**config.mk**
```make
export PLATFORM = ihp-sg13g2
export DESIGN_NAME = wb_lsu_master_flat
export DESIGN_NICKNAME = d
export VERILOG_FILES = /design/src/rtl/lsu_pkg.sv /design/src/rtl/wishbone_if.sv /design/src/rtl/wb_lane_align.sv /design/src/rtl/wb_lsu_master.sv /design/src/flat_wrapper.sv
export SDC_FILE = /design/constraint.sdc
export NUM_CORES = 1
export LEC_CHECK = 0
export BUFFER_PORTS_ARGS = -buffer_cell sg13g2_buf_2
export CELL_PAD_IN_SITES_DETAIL_PLACEMENT = 0
export CELL_PAD_IN_SITES_GLOBAL_PLACEMENT = 1
export CORE_ASPECT_RATIO = 1.75
export CORE_UTILIZATION = 37
export DETAILED_ROUTE_END_ITERATION = 7
export PLACE_DENSITY = 0.87
export SYNTH_ARGS = -nofsm -noshare
export SYNTH_HDL_FRONTEND = slang
export SYNTH_SLANG_ARGS = --single-unit
export TNS_END_PERCENT = 10
```
**constraint.sdc**
```tcl
create_clock -name clk -period 1.5 [get_ports clk]
set_input_delay 0.3 -clock clk [delete_from_list [all_inputs] [get_ports clk]]
set_output_delay 0.3 -clock clk [all_outputs]
set_load 0.005 [all_outputs]
```
**src/rtl/lsu_pkg.sv**
```systemverilog
// Shared types for the load/store unit Wishbone master: access size,
// response error code and FSM state.
package lsu_pkg;

    // Request access size; 2'b11 is reserved and always reported as misaligned.
    typedef enum logic [1:0] {
        SZ_BYTE = 2'b00,
        SZ_HALF = 2'b01,
        SZ_WORD = 2'b10,
        SZ_RSVD = 2'b11
    } size_e;

    // Completion status returned to the core.
    typedef enum logic [1:0] {
        ERR_NONE     = 2'b00,
        ERR_MISALIGN = 2'b01,
        ERR_BUS      = 2'b10,
        ERR_TIMEOUT  = 2'b11
    } err_e;

    // Master FSM: wait for a request, run one classic cycle, pulse the response.
    typedef enum logic [1:0] {
        ST_IDLE = 2'b00,
        ST_BUS  = 2'b01,
        ST_RESP = 2'b10
    } state_e;

endpackage

```
**src/rtl/wishbone_if.sv**
```systemverilog
// Single-master Wishbone classic bundle with a fixed 32-bit data path.
interface wishbone_if #(
    parameter int ADDR_W = 32
);
    logic              cyc;
    logic              stb;
    logic              we;
    logic [ADDR_W-1:0] adr;
    logic [3:0]        sel;
    logic [31:0]       dat_m2s;
    logic [31:0]       dat_s2m;
    logic              ack;
    logic              err;

    modport master (
        output cyc, stb, we, adr, sel, dat_m2s,
        input  dat_s2m, ack, err
    );

    modport slave (
        input  cyc, stb, we, adr, sel, dat_m2s,
        output dat_s2m, ack, err
    );
endinterface

```
**src/rtl/wb_lane_align.sv**
```systemverilog
// Byte-lane steering for stores and lane extraction/extension for loads.
// Purely combinational; also flags accesses that straddle their natural size.
module wb_lane_align
    import lsu_pkg::*;
(
    input  size_e       size,
    input  logic [1:0]  addr_lo,
    input  logic        is_unsigned,
    input  logic [31:0] wdata,
    input  logic [31:0] dat_s2m,
    output logic [3:0]  sel,
    output logic [31:0] dat_m2s,
    output logic [31:0] rdata,
    output logic        misaligned
);

    logic [31:0] shifted;

    assign shifted = dat_s2m >> {addr_lo, 3'b000};

    // Lane select, replicated store data, alignment check and load extension.
    always_comb begin
        // NOTE: every output gets a default first so no path can infer a latch.
        sel        = 4'b0000;
        dat_m2s    = 32'h0;
        rdata      = 32'h0;
        misaligned = 1'b1;
        case (size)
            SZ_BYTE: begin
                sel        = 4'b0001 << addr_lo;
                dat_m2s    = {4{wdata[7:0]}};
                misaligned = 1'b0;
                rdata      = is_unsigned ? {24'h0, shifted[7:0]}
                                         : {{24{shifted[7]}}, shifted[7:0]};
            end
            SZ_HALF: begin
                sel        = addr_lo[1] ? 4'b1100 : 4'b0011;
                dat_m2s    = {2{wdata[15:0]}};
                misaligned = addr_lo[0];
                rdata      = is_unsigned ? {16'h0, shifted[15:0]}
                                         : {{16{shifted[15]}}, shifted[15:0]};
            end
            SZ_WORD: begin
                sel        = 4'b1111;
                dat_m2s    = wdata;
                misaligned = |addr_lo;
                rdata      = dat_s2m;
            end
            default: begin
                misaligned = 1'b1;
            end
        endcase
    end

endmodule

```
**src/rtl/wb_lsu_master.sv**
```systemverilog
// Load/store unit Wishbone classic master: one outstanding single-beat
// transfer per core request, with misalignment, bus error and ack timeout
// reported on a one-cycle response pulse.
module wb_lsu_master
    import lsu_pkg::*;
#(
    parameter int TIMEOUT_CYCLES = 255,
    parameter int ADDR_W         = 32
) (
    input  logic              clk,
    input  logic              reset,
    input  logic              req_valid,
    output logic              req_ready,
    input  logic              req_we,
    input  logic [1:0]        req_size,
    input  logic              req_unsigned,
    input  logic [ADDR_W-1:0] req_addr,
    input  logic [31:0]       req_wdata,
    output logic              resp_valid,
    output logic [31:0]       resp_rdata,
    output logic [1:0]        resp_err,
    wishbone_if.master        wishbone
);

    localparam int CNT_W = $clog2(TIMEOUT_CYCLES) + 1;

    state_e             state, state_next;
    logic               ready_en;
    size_e              r_size;
    logic [1:0]         r_addr_lo;
    logic               r_unsigned;
    logic [CNT_W-1:0]   tmo_cnt;
    err_e               resp_err_q;

    logic               accept;
    logic               tmo_hit;
    logic               bus_done;

    size_e              al_size;
    logic [1:0]         al_addr_lo;
    logic               al_unsigned;
    logic [3:0]         al_sel;
    logic [31:0]        al_dat_m2s;
    logic [31:0]        al_rdata;
    logic               al_misaligned;

    // ready_en keeps req_ready low until the first clock after reset release.
    assign req_ready  = ready_en && (state == ST_IDLE);
    assign accept     = req_valid && req_ready;
    assign tmo_hit    = (tmo_cnt == CNT_W'(TIMEOUT_CYCLES - 1));
    assign bus_done   = wishbone.err || wishbone.ack || tmo_hit;
    assign resp_valid = (state == ST_RESP);
    assign resp_err   = resp_err_q;

    // The aligner sees the live request while idle (steering and alignment
    // check) and the registered request afterwards (load extraction).
    assign al_size     = (state == ST_IDLE) ? size_e'(req_size) : r_size;
    assign al_addr_lo  = (state == ST_IDLE) ? req_addr[1:0]     : r_addr_lo;
    assign al_unsigned = (state == ST_IDLE) ? req_unsigned      : r_unsigned;

    wb_lane_align u_align (
        .size        (al_size),
        .addr_lo     (al_addr_lo),
        .is_unsigned (al_unsigned),
        .wdata       (req_wdata),
        .dat_s2m     (wishbone.dat_s2m),
        .sel         (al_sel),
        .dat_m2s     (al_dat_m2s),
        .rdata       (al_rdata),
        .misaligned  (al_misaligned)
    );

    // FSM state register; async reset abandons any in-flight transfer.
    always_ff @(posedge clk or negedge reset) begin
        // NOTE: sequential state uses non-blocking assignments so every flop samples pre-edge values.
        if (!reset) state <= ST_IDLE;
        else        state <= state_next;
    end

    // Next-state decode.
    always_comb begin
        state_next = state;
        case (state)
            ST_IDLE: if (accept)   state_next = al_misaligned ? ST_RESP : ST_BUS;
            ST_BUS:  if (bus_done) state_next = ST_RESP;
            ST_RESP:               state_next = ST_IDLE;
            default:               state_next = ST_IDLE;
        endcase
    end

    // Request capture, bus signal drive, timeout counting and response capture.
    always_ff @(posedge clk or negedge reset) begin
        if (!reset) begin
            ready_en         <= 1'b0;
            r_size           <= SZ_BYTE;
            r_addr_lo        <= 2'b00;
            r_unsigned       <= 1'b0;
            tmo_cnt          <= '0;
            resp_rdata       <= 32'h0;
            resp_err_q       <= ERR_NONE;
            wishbone.cyc     <= 1'b0;
            wishbone.stb     <= 1'b0;
            wishbone.we      <= 1'b0;
            wishbone.adr     <= '0;
            wishbone.sel     <= 4'b0000;
            wishbone.dat_m2s <= 32'h0;
        end else begin
            ready_en <= 1'b1;
            case (state)
                ST_IDLE: begin
                    if (accept) begin
                        r_size     <= size_e'(req_size);
                        r_addr_lo  <= req_addr[1:0];
                        r_unsigned <= req_unsigned;
                        tmo_cnt    <= '0;
                        if (al_misaligned) begin
                            resp_rdata <= 32'h0;
                            resp_err_q <= ERR_MISALIGN;
                        end else begin
                            wishbone.cyc     <= 1'b1;
                            wishbone.stb     <= 1'b1;
                            wishbone.we      <= req_we;
                            wishbone.adr     <= {req_addr[ADDR_W-1:2], 2'b00};
                            wishbone.sel     <= al_sel;
                            wishbone.dat_m2s <= req_we ? al_dat_m2s : 32'h0;
                        end
                    end
                end
                ST_BUS: begin
                    if (bus_done) begin
                        // err beats ack, ack beats a same-cycle timeout.
                        if (wishbone.err) begin
                            resp_err_q <= ERR_BUS;
                            resp_rdata <= 32'h0;
                        end else if (wishbone.ack) begin
                            resp_err_q <= ERR_NONE;
                            resp_rdata <= wishbone.we ? 32'h0 : al_rdata;
                        end else begin
                            resp_err_q <= ERR_TIMEOUT;
                            resp_rdata <= 32'h0;
                        end
                        wishbone.cyc <= 1'b0;
                        wishbone.stb <= 1'b0;
                        wishbone.we  <= 1'b0;
                        wishbone.sel <= 4'b0000;
                    end else if (tmo_cnt != '1) begin
                        tmo_cnt <= tmo_cnt + CNT_W'(1);
                    end
                end
                default: ;
            endcase
        end
    end

endmodule

```
**src/flat_wrapper.sv**
```systemverilog
// flat-port wrapper written by rule: the top's interface ports become plain ports
module wb_lsu_master_flat import lsu_pkg::*;
#(
    parameter int TIMEOUT_CYCLES = 255,
    parameter int ADDR_W         = 32
)
  (clk, reset, req_valid, req_ready, req_we, req_size, req_unsigned, req_addr, req_wdata, resp_valid, resp_rdata, resp_err, wishbone_cyc, wishbone_stb, wishbone_we, wishbone_adr, wishbone_sel, wishbone_dat_m2s, wishbone_dat_s2m, wishbone_ack, wishbone_err);
  wishbone_if #(.ADDR_W(ADDR_W)) wishbone_i ();
  input  logic clk;
  input  logic reset;
  input  logic req_valid;
  output logic req_ready;
  input  logic req_we;
  input  logic [1:0] req_size;
  input  logic req_unsigned;
  input  logic [ADDR_W-1:0] req_addr;
  input  logic [31:0] req_wdata;
  output logic resp_valid;
  output logic [31:0] resp_rdata;
  output logic [1:0] resp_err;
  output wire logic [$bits(wishbone_i.cyc)-1:0] wishbone_cyc;
  output wire logic [$bits(wishbone_i.stb)-1:0] wishbone_stb;
  output wire logic [$bits(wishbone_i.we)-1:0] wishbone_we;
  output wire logic [$bits(wishbone_i.adr)-1:0] wishbone_adr;
  output wire logic [$bits(wishbone_i.sel)-1:0] wishbone_sel;
  output wire logic [$bits(wishbone_i.dat_m2s)-1:0] wishbone_dat_m2s;
  input wire logic [$bits(wishbone_i.dat_s2m)-1:0] wishbone_dat_s2m;
  input wire logic [$bits(wishbone_i.ack)-1:0] wishbone_ack;
  input wire logic [$bits(wishbone_i.err)-1:0] wishbone_err;
  assign wishbone_cyc = wishbone_i.cyc;
  assign wishbone_stb = wishbone_i.stb;
  assign wishbone_we = wishbone_i.we;
  assign wishbone_adr = wishbone_i.adr;
  assign wishbone_sel = wishbone_i.sel;
  assign wishbone_dat_m2s = wishbone_i.dat_m2s;
  assign wishbone_i.dat_s2m = wishbone_dat_s2m;
  assign wishbone_i.ack = wishbone_ack;
  assign wishbone_i.err = wishbone_err;
  wb_lsu_master #(.TIMEOUT_CYCLES(TIMEOUT_CYCLES), .ADDR_W(ADDR_W)) u_core (.clk(clk), .reset(reset), .req_valid(req_valid), .req_ready(req_ready), .req_we(req_we), .req_size(req_size), .req_unsigned(req_unsigned), .req_addr(req_addr), .req_wdata(req_wdata), .resp_valid(resp_valid), .resp_rdata(resp_rdata), .resp_err(resp_err), .wishbone(wishbone_i));
endmodule
```
**ihp-sg13g2_excerpts/config.mk**
```make
# Excerpt of ihp-sg13g2/config.mk
# The design's config.mk overrides what is set with ?=.
export DONT_USE_CELLS += \
sg13g2_lgcp_1 \
sg13g2_sighold \
sg13g2_slgcp_1 \
sg13g2_dfrbp_2
export MIN_ROUTING_LAYER    ?= Metal2
export MAX_ROUTING_LAYER    ?= Metal5
```
**ihp-sg13g2_excerpts/tech.lef**
```lef
# Excerpt of ihp-sg13g2/lef/sg13g2_tech.lef
LAYER Metal2
  TYPE ROUTING ;
  DIRECTION VERTICAL ;
  PITCH 0.48 ;
  WIDTH 0.20 ;
END Metal2
LAYER Metal3
  TYPE ROUTING ;
  DIRECTION HORIZONTAL ;
  PITCH 0.42 ;
  WIDTH 0.20 ;
END Metal3
LAYER Metal4
  TYPE ROUTING ;
  DIRECTION VERTICAL ;
  PITCH 0.48 ;
  WIDTH 0.20 ;
END Metal4
LAYER Metal5
  TYPE ROUTING ;
  DIRECTION HORIZONTAL ;
  PITCH 0.42 ;
  WIDTH 0.20 ;
END Metal5
# Excerpt of ihp-sg13g2/lef/sg13g2_stdcell.lef
SITE CoreSite
  CLASS CORE ;
  SIZE 0.48 BY 3.78 ;
END CoreSite
```
**ihp-sg13g2_excerpts/setRC.tcl**
```tcl
# Excerpt of ihp-sg13g2/setRC.tcl
# Resistance in kohm and capacitance in pF, per um of wire. Final timing uses extracted values instead.
set_layer_rc -layer Metal2 -resistance 2.53519E-03 -capacitance 1.69121E-04
set_layer_rc -layer Metal3 -resistance 1.54329E-03 -capacitance 1.82832E-04
set_layer_rc -layer Metal4 -resistance 6.31424E-04 -capacitance 1.66454E-04
set_layer_rc -layer Metal5 -resistance 6.84051E-04 -capacitance 8.57431E-05
set_wire_rc -signal -resistance 2.07259E-03 -capacitance 1.73072E-04
set_wire_rc -clock -resistance 2.48603E-03 -capacitance 1.44812E-04
```
**ihp-sg13g2_excerpts/cells.lib**
```liberty
/* Parts of the Liberty data used for synthesis and timing (excerpt, values as in the source).
   Cells: for some kinds of gate, the type with the most instances after synthesis (run 1). It also
   covers part of the worst setup path after synthesis (run 1). Delay tables are given for some arcs
   of that path. Where several tables fit an arc's edges, the slowest sets its delay; tables that
   set no delay on this path are left out. The other tables are samples, cut to their first index
   points. Other cells, attributes and tables are omitted. */
/* ihp-sg13g2/lib/sg13g2_stdcell_typ_1p20V_25C.lib */
library (sg13g2_stdcell_typ_1p20V_25C) {
  delay_model : table_lookup;
  capacitive_load_unit (1,pf);
  leakage_power_unit : "1pW";
  time_unit : "1ns";
  voltage_unit : "1V";
  nom_temperature : 25;
  nom_voltage : 1.2;
  operating_conditions (sg13g2_stdcell_typ_1p20V_25C) {
    process : 1;
    temperature : 25;
    voltage : 1.2;
  }
  lu_table_template (TIMING_DELAY_7x7ds1) {
    variable_1 : input_net_transition;
    variable_2 : total_output_net_capacitance;
  }
  power_lut_template (passive_POWER_7x1ds1) {
    variable_1 : input_transition_time;
  }
  cell (sg13g2_a21o_1) {
    area : 12.7008;
    cell_leakage_power : 158.296;
    pin (X) {
      direction : "output";
      function : "((A1*A2)+B1)";
    }
    pin (A1) {
      direction : "input";
      capacitance : 0.00271758;
      rise_capacitance : 0.00270998;
      fall_capacitance : 0.00272519;
    }
    pin (A2) {
      direction : "input";
      capacitance : 0.00280734;
      rise_capacitance : 0.00285139;
      fall_capacitance : 0.00276328;
    }
    pin (B1) {
      direction : "input";
      capacitance : 0.00263163;
      rise_capacitance : 0.00269596;
      fall_capacitance : 0.00256731;
    }
  }
  cell (sg13g2_dfrbpq_1) {
    area : 48.9888;
    cell_leakage_power : 510.516;
    pin (Q) {
      direction : "output";
      function : "IQ";
    }
    pin (CLK) {
      direction : "input";
      capacitance : 0.00276968;
      rise_capacitance : 0.00296935;
      fall_capacitance : 0.00253673;
      internal_power () {
        rise_power (passive_POWER_7x1ds1) {
          index_1 ("0.0186, 0.0966");
          values ( \
            "0.0110468, 0.0106605" \
          );
        }
      }
    }
    pin (D) {
      direction : "input";
      capacitance : 0.00141962;
      rise_capacitance : 0.00140953;
      fall_capacitance : 0.00142972;
    }
    pin (RESET_B) {
      direction : "input";
      capacitance : 0.00508666;
      rise_capacitance : 0.00509659;
      fall_capacitance : 0.00507838;
    }
    ff (IQ,IQN) {
      clear : "RESET_B'";
      clocked_on : "CLK";
      next_state : "D";
    }
  }
  cell (sg13g2_inv_1) {
    area : 5.4432;
    cell_leakage_power : 63.0032;
    pin (Y) {
      direction : "output";
      function : "!(A)";
    }
    pin (A) {
      direction : "input";
      capacitance : 0.00286745;
      rise_capacitance : 0.0029192;
      fall_capacitance : 0.00281571;
    }
  }
  cell (sg13g2_mux2_1) {
    area : 18.144;
    cell_leakage_power : 246.339;
    pin (X) {
      direction : "output";
      function : "(!S*A0)+(S*A1)";
      timing () {
        related_pin : "S";
        timing_sense : negative_unate;
        timing_type : combinational;
        when : "(A0 * !A1)";
        cell_rise (TIMING_DELAY_7x7ds1) {
          index_1 ("0.0186, 0.0966, 0.174, 0.3294, 0.6408, 1.263, 2.5074");
          index_2 ("0.001, 0.0234, 0.039, 0.0648, 0.108, 0.18, 0.3");
          values ( \
            "0.115562, 0.184804, 0.228487, 0.300162, 0.420002, 0.619189, 0.950864", \
            "0.148863, 0.218209, 0.261906, 0.333675, 0.453421, 0.652689, 0.984593", \
            "0.169573, 0.238893, 0.282511, 0.354227, 0.473924, 0.673092, 1.00505", \
            "0.198968, 0.268352, 0.312032, 0.383808, 0.503451, 0.702602, 1.03451", \
            "0.239616, 0.309238, 0.352924, 0.424786, 0.544443, 0.743686, 1.07545", \
            "0.291374, 0.361519, 0.405289, 0.477068, 0.596893, 0.796155, 1.12786", \
            "0.354329, 0.426147, 0.46997, 0.541779, 0.661602, 0.861093, 1.19323" \
          );
        }
      }
    }
    pin (A0) {
      direction : "input";
      capacitance : 0.00278055;
      rise_capacitance : 0.00282301;
      fall_capacitance : 0.00273808;
    }
    pin (A1) {
      direction : "input";
      capacitance : 0.00288461;
      rise_capacitance : 0.0029269;
      fall_capacitance : 0.00284232;
    }
    pin (S) {
      direction : "input";
      capacitance : 0.00505031;
      rise_capacitance : 0.00509659;
      fall_capacitance : 0.00500403;
    }
  }
  cell (sg13g2_o21ai_1) {
    area : 9.072;
    cell_leakage_power : 126.64;
    pin (Y) {
      direction : "output";
      function : "!((A1+A2)*B1)";
    }
    pin (A1) {
      direction : "input";
      capacitance : 0.00337155;
      rise_capacitance : 0.00346418;
      fall_capacitance : 0.00327892;
    }
    pin (A2) {
      direction : "input";
      capacitance : 0.0033406;
      rise_capacitance : 0.00352754;
      fall_capacitance : 0.00315366;
    }
    pin (B1) {
      direction : "input";
      capacitance : 0.00320963;
      rise_capacitance : 0.00329962;
      fall_capacitance : 0.00311964;
    }
  }
  cell (sg13g2_or2_1) {
    area : 9.072;
    pin (X) {
      direction : "output";
      function : "(A+B)";
      timing () {
        related_pin : "A";
        timing_sense : positive_unate;
        timing_type : combinational;
        cell_fall (TIMING_DELAY_7x7ds1) {
          index_1 ("0.0186, 0.0966, 0.174, 0.3294, 0.6408, 1.263, 2.5074");
          index_2 ("0.001, 0.0234, 0.039, 0.0648, 0.108, 0.18, 0.3");
          values ( \
            "0.0927283, 0.157376, 0.193404, 0.251186, 0.347438, 0.507274, 0.773598", \
            "0.122088, 0.187558, 0.223618, 0.281505, 0.377676, 0.537585, 0.803749", \
            "0.142595, 0.209748, 0.246085, 0.304107, 0.400403, 0.56034, 0.826462", \
            "0.172335, 0.242905, 0.279786, 0.338107, 0.434607, 0.594686, 0.861024", \
            "0.213307, 0.291009, 0.328787, 0.387454, 0.484162, 0.64445, 0.910705", \
            "0.26711, 0.357022, 0.396859, 0.456482, 0.553222, 0.713341, 0.979829", \
            "0.336375, 0.446058, 0.490839, 0.553883, 0.653295, 0.813734, 1.08136" \
          );
        }
      }
    }
    pin (A) {
      direction : "input";
      capacitance : 0.00246875;
      rise_capacitance : 0.0024593;
      fall_capacitance : 0.00247819;
    }
    pin (B) {
      direction : "input";
      capacitance : 0.00229712;
      rise_capacitance : 0.00234896;
      fall_capacitance : 0.00224527;
    }
  }
}
```
==> After elaboration in Yosys (flattened, before gate mapping) <==
Cells that the tools add are included.
{ "classes": {"shifts": 2, "n_eq_ne": 12, "bitwise_logic": 1, "div": 0, "n_addsub": 1, "n_lt_le_gt_ge": 0, "reduce_logical": 14, "muxes": 43, "mul": 0} }
{ "ops": {"columns": ["op", "count"], "rows": [
  ["2-to-1 mux 32 bit", 9],
  ["case mux 32 bit (3 select lines)", 2],
  ["case mux 32 bit (2 select lines)", 1],
  ["right shift 32 x 5 -> 16 bit", 1],
  ["2-to-1 mux 9 bit", 3],
  ["2-to-1 mux 2 bit", 10],
  ["case mux 9 bit (2 select lines)", 1],
  ["2-to-1 mux 4 bit", 4],
  ["case mux 4 bit (3 select lines)", 1],
  ["AND reduction 4 bit", 3],
  ["adder 9 x 1 -> 9 bit, second input constant", 1],
  ["== test 9 x 8 -> 1 bit, second input constant", 1],
  ["inequality test 9 bit, second input constant", 1],
  ["inequality test 2 x 1 -> 1 bit, second input constant", 4],
  ["case mux 2 bit (2 select lines)", 2],
  ["case mux 4 bit (2 select lines)", 1],
  ["2-to-1 mux 1 bit", 6],
  ["== test 2 x 1 -> 1 bit, second input constant", 2],
  ["== test 2 bit, second input constant", 2],
  ["zero test 2 bit", 2],
  ["inequality test 2 bit, second input constant", 2],
  ["case mux 1 bit (2 select lines)", 2],
  ["AND reduction 2 bit", 2],
  ["<< shifter 1 x 2 -> 4 bit, first input constant", 1],
  ["other kinds (7)", 9]
]} }
{ "word_totals": {"output_inout_bits": 107, "ff_bits": 119, "mem_bits_ro": 0, "latch_bits": 0, "in_bits": 105, "ram_bits": 0, "mem_count": 0} }

==> Longest topological paths before layout <==
Gate-level depths: netlist (run 1).
{ "logic_depth": {"depth_word": 10, "ltp_mapped": 12} }

==> Modules after synthesis <==
From an unflattened synthesis (run 1), not the netlist that was laid out.
{ "hier_totals": {"hier_cells": 643, "hier_area_um2": 11233.7} }
{ "modules_own_cells": {"columns": ["module", "n_inst", "cells_each", "area_per_inst_um2"], "rows": [
  ["wb_lsu_master", 1, 441, 9215.1],
  ["wb_lane_align", 1, 202, 2018.6]
]} }

==> Least setup slack after synthesis (run 1) <==
No wires, ideal clock.
{ "synth_timing": {"path_type": "register to register", "start": "register u_core.state[0]", "end": "register u_core.resp_rdata[22]", "path_stages_with_launch": 13, "setup_time_ns": 0.125, "required_time_ns": 1.375, "n_path_buf": 6, "arrival_time_ns": 1.373, "path_slack_ns": 0.002, "cell_sequence": "dfrbpq_1 > buf_8 > or2_1 > buf_4 > mux2_1 > buf_4 > mux4_1 > and2_1 > buf_4 > o21ai_1 > buf_4 > buf_8 > nand3_1"} }
{ "synth_via": {"elab_chain_cells": 10, "elab_cells_between_ends": 26} }
{ "synth_rtl": {"columns": ["item", "line", "source"], "rows": [
  ["start: declaration", "wb_lsu_master.sv:27", "state_e state, state_next;"],
  ["start signal: assignment", "wb_lsu_master.sv:77", "else state <= state_next;"],
  ["zero test 2 bit", null, null],
  ["2-to-1 mux 2 bit", "wb_lsu_master.sv:58", "assign al_addr_lo = (state == ST_IDLE) ? req_addr[1:0] : r_addr_lo;"],
  ["right shift 32 x 5 -> 16 bit", "wb_lane_align.sv:19", "assign shifted = dat_s2m >> {addr_lo, 3'b000};"],
  ["2-to-1 mux 32 bit, on equally long branches", "wb_lane_align.sv:40, wb_lane_align.sv:33", null],
  ["case mux 32 bit (3 select lines)", "wb_lane_align.sv:28", "case (size)"],
  ["2-to-1 mux 32 bit", "wb_lsu_master.sv:137", "resp_rdata <= wishbone.we ? 32'h0 : al_rdata;"],
  ["2-to-1 mux 32 bit", "wb_lsu_master.sv:135", "end else if (wishbone.ack) begin"],
  ["2-to-1 mux 32 bit", "wb_lsu_master.sv:132", "if (wishbone.err) begin"],
  ["2-to-1 mux 32 bit", "wb_lsu_master.sv:130", "if (bus_done) begin"],
  ["case mux 32 bit (2 select lines)", "wb_lsu_master.sv:109", "case (state)"],
  ["end signal: assignment", "wb_lsu_master.sv:137", null],
  ["end: declaration", "wb_lsu_master.sv:20", "output logic [31:0] resp_rdata,"]
]} }
Several ways; a longest one is shown, not always the timed one. The select of a mux whose other input is x is not followed.
A chain may end at the register's enable or synchronous reset.

==> Worst setup path after layout (run 1) <==
{ "layout_timing": {"start": "register u_core.state[1]", "end": "register u_core.resp_rdata[18]"} }
The elaborated chain is that of the path after synthesis.

==> The excerpt's cells in the synthesized netlist (run 1) <==
{ "synth_cell_usage": {"columns": ["cell", "count", "total_area_um2"], "rows": [
  ["dfrbpq_1", 119, 5829.7],
  ["a21o_1", 65, 825.6],
  ["mux2_1", 57, 1034.2],
  ["o21ai_1", 47, 426.4],
  ["inv_1", 46, 250.4],
  ["or2_1", 2, 18.1],
  ["other types (27)", 271, 2587.9],
  ["all cells", 607, 10972.2]
]} }

==> Slew, load and delay along the worst setup path after synthesis (run 1) <==
No wires, ideal clock.
{ "synth_path_start": {"path_type": "register to register", "launch_clock_arrival_ns": 0.0000} }
{ "synth_arcs": {"columns": ["cell", "pins", "edge_in_out", "input_transition_ns", "fanout", "load_pF", "arc_delay_ns"], "rows": [
  ["dfrbpq_1", "CLK -> Q", "rise -> fall", 0.0000, 1, 0.0084, 0.1635],
  ["buf_8", "A -> X", "fall -> fall", 0.0358, 9, 0.0265, 0.0802],
  ["or2_1", "A -> X", "fall -> fall", 0.0260, 1, 0.0036, 0.1029],
  ["buf_4", "A -> X", "fall -> fall", 0.0298, 3, 0.0136, 0.0765],
  ["mux2_1", "S -> X", "fall -> rise", 0.0259, 1, 0.0039, 0.1275],
  ["buf_4", "A -> X", "rise -> rise", 0.0368, 5, 0.0208, 0.0968],
  ["mux4_1", "S0 -> X", "rise -> fall", 0.0386, 2, 0.0055, 0.2212],
  ["and2_1", "A -> X", "fall -> fall", 0.0461, 1, 0.0036, 0.0746],
  ["buf_4", "A -> X", "fall -> fall", 0.0232, 9, 0.0255, 0.0816],
  ["o21ai_1", "A1 -> Y", "fall -> rise", 0.0344, 1, 0.0039, 0.0927],
  ["buf_4", "A -> X", "rise -> rise", 0.0813, 7, 0.0262, 0.1252],
  ["buf_8", "A -> X", "rise -> rise", 0.0452, 10, 0.0292, 0.0798],
  ["nand3_1", "A -> Y", "rise -> fall", 0.0291, 1, 0.0014, 0.0500]
]} }
{ "synth_capture": {"arrival_time_ns": 1.3728, "required_time_ns": 1.3751, "path_slack_ns": 0.0023} }

==> flow_metrics.env, run 1 <==
export IMPL_whs_path_depth=2
export IMPL_clkLatencyLatePin_ns=0.36
export IMPL_grt_overflow_total=0
export IMPL_p_switching_mw=3.70
export IMPL_drt_iter0_drc=418
export IMPL_diodes=0
export IMPL_reg2reg_to="u_core.resp_rdata[18]$_DFFE_PN0P_"
export IMPL_grtUsageTotal_pct=8.99
export IMPL_endpoint_kind="flip-flop"
export IMPL_antenna_found_initial=0
export IMPL_peakVddDrop_uv=12000
export IMPL_ys_seq_area_share_pct=53.1
export IMPL_synth_comb_area_leader="compound AO/OA/AOI/OAI gates"
export IMPL_grt_pass1_vias=5805
export IMPL_crit_type="flip-flop to flip-flop"
export IMPL_grt_max_degree=17
export IMPL_rows=59
export IMPL_fin_crit_ns=1.44
export IMPL_wl_metal4_microns=1040
export IMPL_fin_crit_sh_pct=96.2
export IMPL_reg2reg_from="u_core.state[1]$_DFFE_PN0P_"
export IMPL_rr_worst_depth=8
export IMPL_holdCritStartpoint="req_addr[3]"
export IMPL_dp_hpwl_microns=23500
export IMPL_route_detailed_drc=0
export IMPL_place_ws_ns=-0.0451
export IMPL_final_cells=934
export IMPL_taps=0
export IMPL_metal2_length_microns=15900
export IMPL_placed_cells=867
export IMPL_p_leak_nw=976
export IMPL_fin_nets=1032
export IMPL_maxCapViolations=0
export IMPL_ys_types=33
export IMPL_hold_path_class="primary input to flip-flop"
export IMPL_synth_avg_cell_area_sq_um=18.1
export IMPL_die_area_sq_um=43400
export IMPL_max_freq_ghz=0.693
export IMPL_synthMuxAreaShare_pct=9.77
export IMPL_cts_tree="done"
export IMPL_setup_viol=0
export IMPL_syn_inst=607
export IMPL_clockRootBuffer="buf_8"
export IMPL_rsz0062_at_grt="true"
export IMPL_portBuffers=209
export IMPL_holdPathEnd="u_core.wishbone.adr[3]$_DFFE_PN0P_"
export IMPL_swShare_pct=24.7
export IMPL_wl_per_cell_microns=31.5
export IMPL_clkPwrFrac_pct=29.7
export IMPL_design_core_area_sq_um=28900
export IMPL_num_io_pins=212
export IMPL_finalWirelength_microns=29500
export IMPL_status="complete, but fails checks"
export IMPL_fin_skew_ns=0.00986
export IMPL_seqPwrFrac_pct=41.9
export IMPL_routed_via_density=6.05
export IMPL_layout_setup_ws_ns=0.0564
export IMPL_htreeDepth=5
export IMPL_cp_max_fo=7
export IMPL_ff2ff_setup_slack_ns=0.06
export IMPL_final_util_pct=52.6
export IMPL_power_density_nw_per_um2=984
export IMPL_ys_ff_latch=119
export IMPL_cts_sinks=119
export IMPL_first_pass_iters=4
export IMPL_crit_arrival_ns=1.68
export IMPL_drive_gt1_share_pct=34.5
export IMPL_worstPathRequired_ns=1.73
export IMPL_fp_dieW_microns=165
export IMPL_slew_headroom_pct=90.1
export IMPL_clockBufferDepth=3
export IMPL_areaGrowthSynthToFinish_pct=38.5
export IMPL_numCtsBuffers=49
export IMPL_antenna_left=0
export IMPL_grt_pass1_wl_microns=43400
export IMPL_worst_slew_pin_slew_ns=0.247
export IMPL_synth_compound_area_share_pct=17.1
export IMPL_finalMaxSlewViolations=0
export IMPL_synth_xor_area_share_pct=0.794
export IMPL_hold_buffers=0
export IMPL_hold_viol=0
export IMPL_start_util_pct=38.0
export IMPL_drv_fanout=1
export IMPL_combPwrFrac_pct=28.5
export IMPL_yosysWarnings=1
export IMPL_synthSimpleGateAreaFrac_pct=12.3
export IMPL_via_count=5647
export IMPL_netlist_area_sq_um=11000
export IMPL_intPower_mw=11.3
export IMPL_power_mw=15.0
export IMPL_clkSlewWorstSetupHoldPaths_ns=0.02
export IMPL_die_y_microns=263
export IMPL_violations="max-fanout violations"
export IMPL_place_congestion=0.576
export IMPL_start_kind="flip-flop"
export IMPL_dr_wl_metal3_microns=12500
## cell type report
cell class / count / area, sq um
Timing Repair Buffer: 322 / 3130
Clock buffer: 49 / 1500
Multi-Input combinational cell: 386 / 4410
Sequential cell: 119 / 5830
Tie cell: 3 / 21.8
Clock inverter: 9 / 49.0
Inverter: 46 / 250
Fill cell: 1630 / 13700
## registers in the layout (all words and copies together) (netlist names)
signal and cells:
u_core.resp_rdata 32, u_core.wishbone.dat_m2s 32, u_core.wishbone.adr 30, u_core.tmo_cnt 9, u_core.wishbone.sel 4, u_core.r_addr_lo 2, u_core.r_size 2, u_core.resp_err 2
u_core.state 2, u_core.r_unsigned 1, u_core.ready_en 1, u_core.wishbone.cyc 1, u_core.wishbone.we 1
## cells by family (layout without fill, tap and decap cells)
group	count (synthesis)	count (layout)
AO/OA/AOI/OAI	167	167
AND/OR/NAND/NOR	155	155
XOR/XNOR	6	6
other	2	3
multiplexers	58	58
buffers and inverters	100	426
flip-flops	119	119
## cells in the final DEF (no fill, tap or decap), types with 10 or more instances in the layout
cell / n
buf_16: 16
o21ai_1: 47
buf_2: 227
buf_1: 65
nor2b_1: 11
and2_1: 14
nand3_1: 37
buf_4: 12
buf_8: 51
dfrbpq_1: 117
a22oi_1: 34
a21o_1: 65
nor3_1: 19
a221oi_1: 10
nor2_1: 13
mux2_1: 53
inv_1: 55
nand2_1: 41
## per-stage QoR
stage	area [sq um]	hold WS, ns	setup TNS (ns)
final	15200	0.126	0
after global routing	15200	0.0896	-0.225
after CTS	15100	0.0946	0
after global placement	13500	0.277	-0.227
after detailed placement	13500	0.276	-0.341
after floorplan	11000	0.263	0
## synthesized netlist by cell type (all sizes together)
| cell type | count | area (sq um) |
|---|---|---|
| a21o | 65 | 826 |
| a21oi | 11 | 105 |
| a221oi | 10 | 145 |
| a22oi | 34 | 369 |
| and2 | 14 | 127 |
| and3 | 3 | 38.1 |
| and4 | 1 | 14.5 |
| buf | 54 | 501 |
| dfrbpq | 119 | 5830 |
| inv | 46 | 250 |
| mux2 | 57 | 1030 |
| mux4 | 1 | 38.1 |
| nand2 | 43 | 316 |
| nand2b | 2 | 18.1 |
| nand3 | 37 | 336 |
| nand4 | 1 | 10.9 |
| nor2 | 14 | 102 |
| nor2b | 11 | 99.8 |
| nor3 | 21 | 198 |
| nor4 | 5 | 54.4 |
| o21ai | 47 | 426 |
| or2 | 2 | 18.1 |
| or4 | 1 | 14.5 |
| tiehi | 1 | 7.26 |
| tielo | 1 | 7.26 |
| xnor2 | 5 | 72.6 |
| xor2 | 1 | 14.5 |
## metal layers
metal   track usage, %  part of all wire [%]  vias up
Metal5               0                 0.010        -
Metal4           0.102                   3.5        2
Metal3            13.1                    42      147
Metal2            23.7                    54     2634
Metal1               -                     -     2864
## critical path, cell delays in order (launching register included)
cell and delay (ns):
dfrbpq_2 0.21, or2_2 0.18, mux2_2 0.20, mux4_1 0.25, and2_1 0.09, o21ai_1 0.08, buf_2 0.13, buf_8 0.09
nand3_1 0.08
## power groups by stage
stage / registers [mW] / logic, mW / clock network (mW)
final: 6.26 / 4.26 / 4.44
after global routing: 6.37 / 4.62 / 4.63
after CTS: 6.27 / 4.13 / 4.47
after detailed placement: 6.29 / 4.09 / 0
after global placement: 6.28 / 4.02 / 0
after floorplan: 6.19 / 2.21 / 0
## timing repair
| action | 4_1_cts | 5_1_grt |
|---|---|---|
| setup endpoints to repair | 7 | 93 |
| pin swaps | 0 | 7 |
| setup buffers | 0 | 9 |
| resized for setup | 2 | 21 |
## worst max-delay path by stage
stage          cells after the start                        start                                  end
2_1_floorplan                     12  u_core.state[0]$_DFFE_PN0P_    u_core.resp_rdata[22]$_DFFE_PN0P_
3_3_place_gp                       8                  req_size[1]  u_core.wishbone.adr[14]$_DFFE_PN0P_
3_5_place_dp                       8                  req_size[1]  u_core.wishbone.adr[23]$_DFFE_PN0P_
4_1_cts                            8  u_core.state[1]$_DFFE_PN0P_    u_core.resp_rdata[22]$_DFFE_PN0P_
5_1_grt                            9  u_core.state[1]$_DFFE_PN0P_    u_core.resp_rdata[19]$_DFFE_PN0P_
6_report                           8  u_core.state[1]$_DFFE_PN0P_    u_core.resp_rdata[18]$_DFFE_PN0P_
Power figures use the tool's default switching activity.
==> run 2: changes to the inputs <==
Settings changed: CORE_UTILIZATION 37 to 35, PLACE_DENSITY 0.87 to 0.8.
Clock period 1.5 ns to 1.4 ns, I/O delays scaled along.
==> flow_metrics.env, run 2 (synthesized netlist as in run 1, its figures left out) <==
export IMPL_swShare_pct=24.7
export IMPL_power_density_nw_per_um2=1050
export IMPL_route_detailed_drc=0
export IMPL_diodes=0
export IMPL_cp_max_fo=7
export IMPL_place_area_sq_um=13800
export IMPL_taps=0
export IMPL_via_count=5582
export IMPL_hold_viol=0
export IMPL_dp_hpwl_microns=23900
export IMPL_slew_headroom_pct=90.9
export IMPL_grt_max_degree=17
export IMPL_setup_viol=0
export IMPL_place_congestion=0.577
export IMPL_fp_dieW_microns=169
export IMPL_finalMaxSlewViolations=0
export IMPL_cts_sinks=119
export IMPL_grt_pass1_wl_microns=43800
export IMPL_clkPwrFrac_pct=29.4
export IMPL_wl_per_cell_microns=30.8
export IMPL_grtUsageTotal_pct=8.74
export IMPL_intPower_mw=12.1
export IMPL_die_area_sq_um=45500
export IMPL_clkLatencyLatePin_ns=0.36
export IMPL_fin_crit_ns=1.39
export IMPL_fin_nets=1056
export IMPL_p_leak_nw=1080
export IMPL_setup_tns_ns=0
export IMPL_combPwrFrac_pct=29.0
export IMPL_final_cells=958
export IMPL_status="complete, but fails checks"
export IMPL_rsz0062_at_grt="true"
export IMPL_most_common_layout_cells="buf_2 (237), dfrbpq_1 (117), buf_1 (81), a21o_1 (65)"
export IMPL_die_y_microns=269
export IMPL_numCtsBuffers=49
export IMPL_finalWirelength_microns=29500
export IMPL_crit_type="flip-flop to flip-flop"
export IMPL_endpoint_kind="flip-flop"
export IMPL_seqPwrFrac_pct=41.6
export IMPL_grt_pass1_vias=5906
export IMPL_final_common_cell="buf_2"
export IMPL_hold_path_class="primary input to flip-flop"
export IMPL_routed_via_density=5.83
export IMPL_first_pass_iters=4
export IMPL_max_freq_ghz=0.718
export IMPL_design_core_area_sq_um=30800
export IMPL_violations="max-fanout violations"
export IMPL_drv_fanout=1
export IMPL_grtUsagemetal3_pct=13.5
export IMPL_hold_buffers=0
export IMPL_crit_arrival_ns=1.62
export IMPL_num_io_pins=212
export IMPL_metal2_usage_pct=22.2
export IMPL_drt_iter0_drc=313
export IMPL_maxCapViolations=0
export IMPL_nFillCells=1776
export IMPL_start_kind="flip-flop"
export IMPL_portBuffers=209
export IMPL_crit_slowest_cell="mux2_2"
export IMPL_slowest_delay_ns=0.20
export IMPL_grt_use_metal4_pct=0.0592
export IMPL_fin_crit_sh_pct=99.4
export IMPL_antenna_left=0
export IMPL_worst_slew_pin_slew_ns=0.228
export IMPL_top_regs="u_core.resp_rdata: 32 flops, u_core.wishbone.dat_m2s: 32 flops, u_core.wishbone.adr: 30 flops"
export IMPL_worstPathCellList="or2_1 -> mux2_2 -> a22oi_1 -> o21ai_1 -> buf_2 -> buf_8 -> buf_8 -> a21o_1 -> nand3_1"
export IMPL_drive_gt1_share_pct=34.0
export IMPL_fin_skew_ns=0.00801
export IMPL_placed_cells=895
export IMPL_cts_tree="done"
export IMPL_rows=61
export IMPL_p_switching_mw=3.99
export IMPL_start_util_pct=35.7
export IMPL_path_common_cell="buf_8"
export IMPL_clockRootBuffer="buf_8"
export IMPL_grt_overflow_total=0
export IMPL_areaGrowthSynthToFinish_pct=40.4
export IMPL_post_route_cell_area_sq_um=15400
export IMPL_globalRoute_busiestLayer="Metal2"
export IMPL_clockBufferDepth=3
export IMPL_clkSlewWorstSetupHoldPaths_ns=0.02
export IMPL_antenna_found_initial=0
export IMPL_worstPathRequired_ns=1.63
export IMPL_peakVddDrop_uv=10900
export IMPL_htreeDepth=5
export IMPL_power_mw=16.1
[run 2: final timing paths]
| check | from | endpoint | slack [ns] | cells past startpoint |
|---|---|---|---|---|
| worst max-delay path | u_core.state[1]$_DFFE_PN0P_ | u_core.resp_rdata[21]$_DFFE_PN0P_ | 0.008 | 9 |
| worst min-delay path | req_addr[30] | u_core.wishbone.adr[30]$_DFFE_PN0P_ | 0.11 | 2 |
| worst max register to register | u_core.state[1]$_DFFE_PN0P_ | u_core.resp_rdata[21]$_DFFE_PN0P_ | 0.008 | 9 |
| worst min register to register | u_core.wishbone.dat_m2s[24]$_DFFE_PN0P_ | u_core.wishbone.dat_m2s[24]$_DFFE_PN0P_ | 0.28 | 2 |
| max in group asynchronous | reset | u_core.resp_rdata[3]$_DFFE_PN0P_ | 0.74 | 3 |
| min in group asynchronous | reset | u_core.wishbone.adr[13]$_DFFE_PN0P_ | 0.22 | 1 |
[run 2: per-stage QoR]
step / setup WS [ns] / hold WS (ns) / utilization, %
floorplan: -0.0804 / 0.263 / -
global placement: -0.0577 / 0.273 / 44.8
detailed placement: -0.110 / 0.280 / 44.8
CTS: 0.00591 / 0.0596 / 49.9
global route: -0.0628 / 0.0560 / 50.1
finish: 0.00785 / 0.108 / 50.1
[run 2: routing by layer]
layer   up-vias  share of wire (%)  routed length, microns
Metal1     2920                  -                       -
Metal5        -                  0                       0
Metal4        0                3.2                     957
Metal3      119                 45                   13200
Metal2     2543                 52                   15300
[run 2: what timing repair did]
item	4_1_cts	5_1_grt
setup endpoints to repair	49	95
hold endpoints to repair	0	0
pin swaps	2	23
setup buffers	2	3
resized for setup	3	9
[run 2: layout make-up]
class	instances	area, sq um	area share [%]
flip-flops and latches	119	5830	37.9
repair buffers	346	3340	21.7
inverters	46	250	1.62
tie cells	3	21.8	0.141
multi-input cells	386	4410	28.6
clock buffers	49	1500	9.76
clock inverters	9	49.0	0.318
[run 2: worst max-delay path: cells and delay by family, from the launching register on]
kind	cells	cell delay, ns
buf+inv	3	0.30
flops	1	0.19
mux	1	0.20
compound gates	3	0.36
simple gates	2	0.23
[run 2: power by group through the flow]
stage	clock [mW]	combinational [mW]	sequential (mW)
global route	5.00	5.10	6.80
detailed placement	0	4.63	6.73
CTS	4.82	4.67	6.72
global placement	0	4.57	6.72
finish	4.75	4.68	6.71
floorplan	0	2.38	6.64
==> run 3: changes to the inputs <==
Settings changed: CTS_BUF_LIST from default to sg13g2_buf_8.
==> flow_metrics.env, run 3 (synthesized netlist as in run 1, its figures left out) <==
export IMPL_setup_viol=0
export IMPL_diodes=0
export IMPL_dp_hpwl_microns=23900
export IMPL_crit_type="flip-flop to flip-flop"
export IMPL_rr_worst_depth=9
export IMPL_fin_crit_sh_pct=98.9
export IMPL_first_pass_iters=4
export IMPL_grtUsageTotal_pct=8.76
export IMPL_max_freq_ghz=0.722
export IMPL_nFillCells=1796
export IMPL_place_congestion=0.577
export IMPL_wl_per_cell_microns=30.8
export IMPL_cts_tree="done"
export IMPL_clockBufferDepth=3
export IMPL_status="complete, but fails checks"
export IMPL_wl_metal4_microns=818
export IMPL_clkLatencyLatePin_ns=0.30
export IMPL_taps=0
export IMPL_layout_setup_ws_ns=0.0150
export IMPL_drv_fanout=1
export IMPL_clkSlewWorstSetupHoldPaths_ns=0.02
export IMPL_metal2_length_microns=15600
export IMPL_finalMaxSlewViolations=0
export IMPL_maxCapViolations=0
export IMPL_ff2ff_setup_slack_ns=0.01
export IMPL_die_y_microns=269
export IMPL_final_util_pct=49.1
export IMPL_antenna_left=0
export IMPL_place_area_sq_um=13800
export IMPL_power_density_nw_per_um2=1010
export IMPL_portBuffers=209
export IMPL_top_regs="u_core.resp_rdata: 32 flops, u_core.wishbone.dat_m2s: 32 flops, u_core.wishbone.adr: 30 flops"
export IMPL_peakVddDrop_uv=9630
export IMPL_whs_path_depth=2
export IMPL_fin_skew_ns=0.00710
export IMPL_route_detailed_drc=0
export IMPL_start_kind="flip-flop"
export IMPL_rows=61
export IMPL_p_leak_nw=1080
export IMPL_grt_max_degree=17
export IMPL_crit_arrival_ns=1.56
export IMPL_rsz0062_at_grt="true"
export IMPL_final_common_cell="buf_2"
export IMPL_drt_iter0_drc=346
export IMPL_start_util_pct=35.7
export IMPL_antenna_found_initial=0
export IMPL_clockRootBuffer="buf_8"
export IMPL_fin_nets=1056
export IMPL_grt_pass1_wl_microns=43800
export IMPL_holdCritStartpoint="req_addr[21]"
export IMPL_die_area_sq_um=45500
export IMPL_grt_overflow_total=0
export IMPL_slew_headroom_pct=91.0
export IMPL_hold_path_class="primary input to flip-flop"
export IMPL_holdPathEnd="u_core.wishbone.adr[21]$_DFFE_PN0P_"
export IMPL_reg2reg_to="u_core.resp_rdata[21]$_DFFE_PN0P_"
export IMPL_via_count=5620
export IMPL_regArea_sq_um=5830
export IMPL_areaGrowthSynthToFinish_pct=37.6
export IMPL_multiInputGateArea_sq_um=4430
export IMPL_finalWirelength_microns=29500
export IMPL_violations="max-fanout violations"
export IMPL_grt_pass1_vias=5895
export IMPL_most_common_layout_cells="buf_2 (236), dfrbpq_1 (117), buf_1 (80), buf_8 (64), a21o_1 (63)"
export IMPL_hold_viol=0
export IMPL_numCtsBuffers=49
export IMPL_setup_tns_ns=0
export IMPL_design_core_area_sq_um=30800
export IMPL_drive_gt1_share_pct=34.6
export IMPL_routed_via_density=5.87
export IMPL_worstPathRequired_ns=1.57
export IMPL_cp_max_fo=7
export IMPL_fp_dieW_microns=169
export IMPL_fin_crit_ns=1.39
export IMPL_num_io_pins=212
export IMPL_endpoint_kind="flip-flop"
export IMPL_post_route_cell_area_sq_um=15100
export IMPL_place_ws_ns=-0.110
export IMPL_dr_wl_metal3_microns=13200
export IMPL_htreeDepth=5
export IMPL_cts_sinks=119
export IMPL_worst_slew_pin_slew_ns=0.226
export IMPL_reg2reg_from="u_core.state[1]$_DFFE_PN0P_"
## run 3: changes by cell type in the layout (fill, tap and decap cells not counted)
cell,delta
buf_8,+16
a21o_1,-2
nand2_1,+1
nor4_2,+1
buf_4,+2
buf_2,-1
a21o_2,+2
nor3_2,+2
nor4_1,-1
buf_16,-16
nand2_2,-1
buf_1,-1
nor3_1,-2
## run 3: critical path: stages (launching register included)
cell	delay, ns
dfrbpq_2	0.19
or2_1	0.14
mux2_2	0.20
a22oi_1	0.12
o21ai_1	0.14
buf_2	0.12
buf_8	0.09
buf_8	0.07
a21o_1	0.10
nand3_1	0.08
## run 3: worst max-delay path by stage
| stage | startpoint | to | slack (ns) |
|---|---|---|---|
| floorplan | u_core.state[0]$_DFFE_PN0P_ | u_core.resp_rdata[22]$_DFFE_PN0P_ | -0.08 |
| global placement | req_size[1] | u_core.wishbone.adr[14]$_DFFE_PN0P_ | -0.06 |
| detailed placement | req_size[1] | u_core.wishbone.dat_m2s[0]$_DFFE_PN0P_ | -0.11 |
| CTS | u_core.state[0]$_DFFE_PN0P_ | u_core.wishbone.adr[19]$_DFFE_PN0P_ | 0.002 |
| global route | u_core.state[1]$_DFFE_PN0P_ | u_core.wishbone.adr[12]$_DFFE_PN0P_ | -0.08 |
| finish | u_core.state[1]$_DFFE_PN0P_ | u_core.resp_rdata[21]$_DFFE_PN0P_ | 0.01 |
## run 3: stage by stage
step                cells  hold WS (ns)  power (mW)
floorplan             608         0.263        9.02
global placement      895         0.273        11.3
detailed placement    895         0.280        11.4
CTS                   955         0.131        15.2
global route          958         0.107        15.9
finish                958         0.171        15.2
## run 3: repair_timing
| action | in CTS | in global routing |
|---|---|---|
| setup buffers | 2 | 3 |
| pin swaps | 3 | 21 |
| endpoints found under the setup margin | 72 | 102 |
| resized for setup | 5 | 14 |
| hold buffers | 0 | 0 |
| cloned | 0 | 0 |
## run 3: metal layers
layer / track usage [%] / part of all wire (%)
Metal3: 13.5 / 45
Metal4: 0.109 / 2.8
Metal5: 0 / 0
Metal2: 22.4 / 53
## run 3: report_power, final
| part | switching (mW) | total (mW) | internal, mW |
|---|---|---|---|
| clock network | 1.21 | 3.78 | 2.57 |
| logic | 2.20 | 4.69 | 2.49 |
| registers | 0.446 | 6.71 | 6.27 |
## run 3: cell type report
type	count	area share, %
clock inverters	9	0.324
inverters	46	1.66
repair buffers	346	22.2
tie cells	3	0.144
clock buffers	49	7.65
multi-input cells	386	29.4
flip-flops and latches	119	38.6
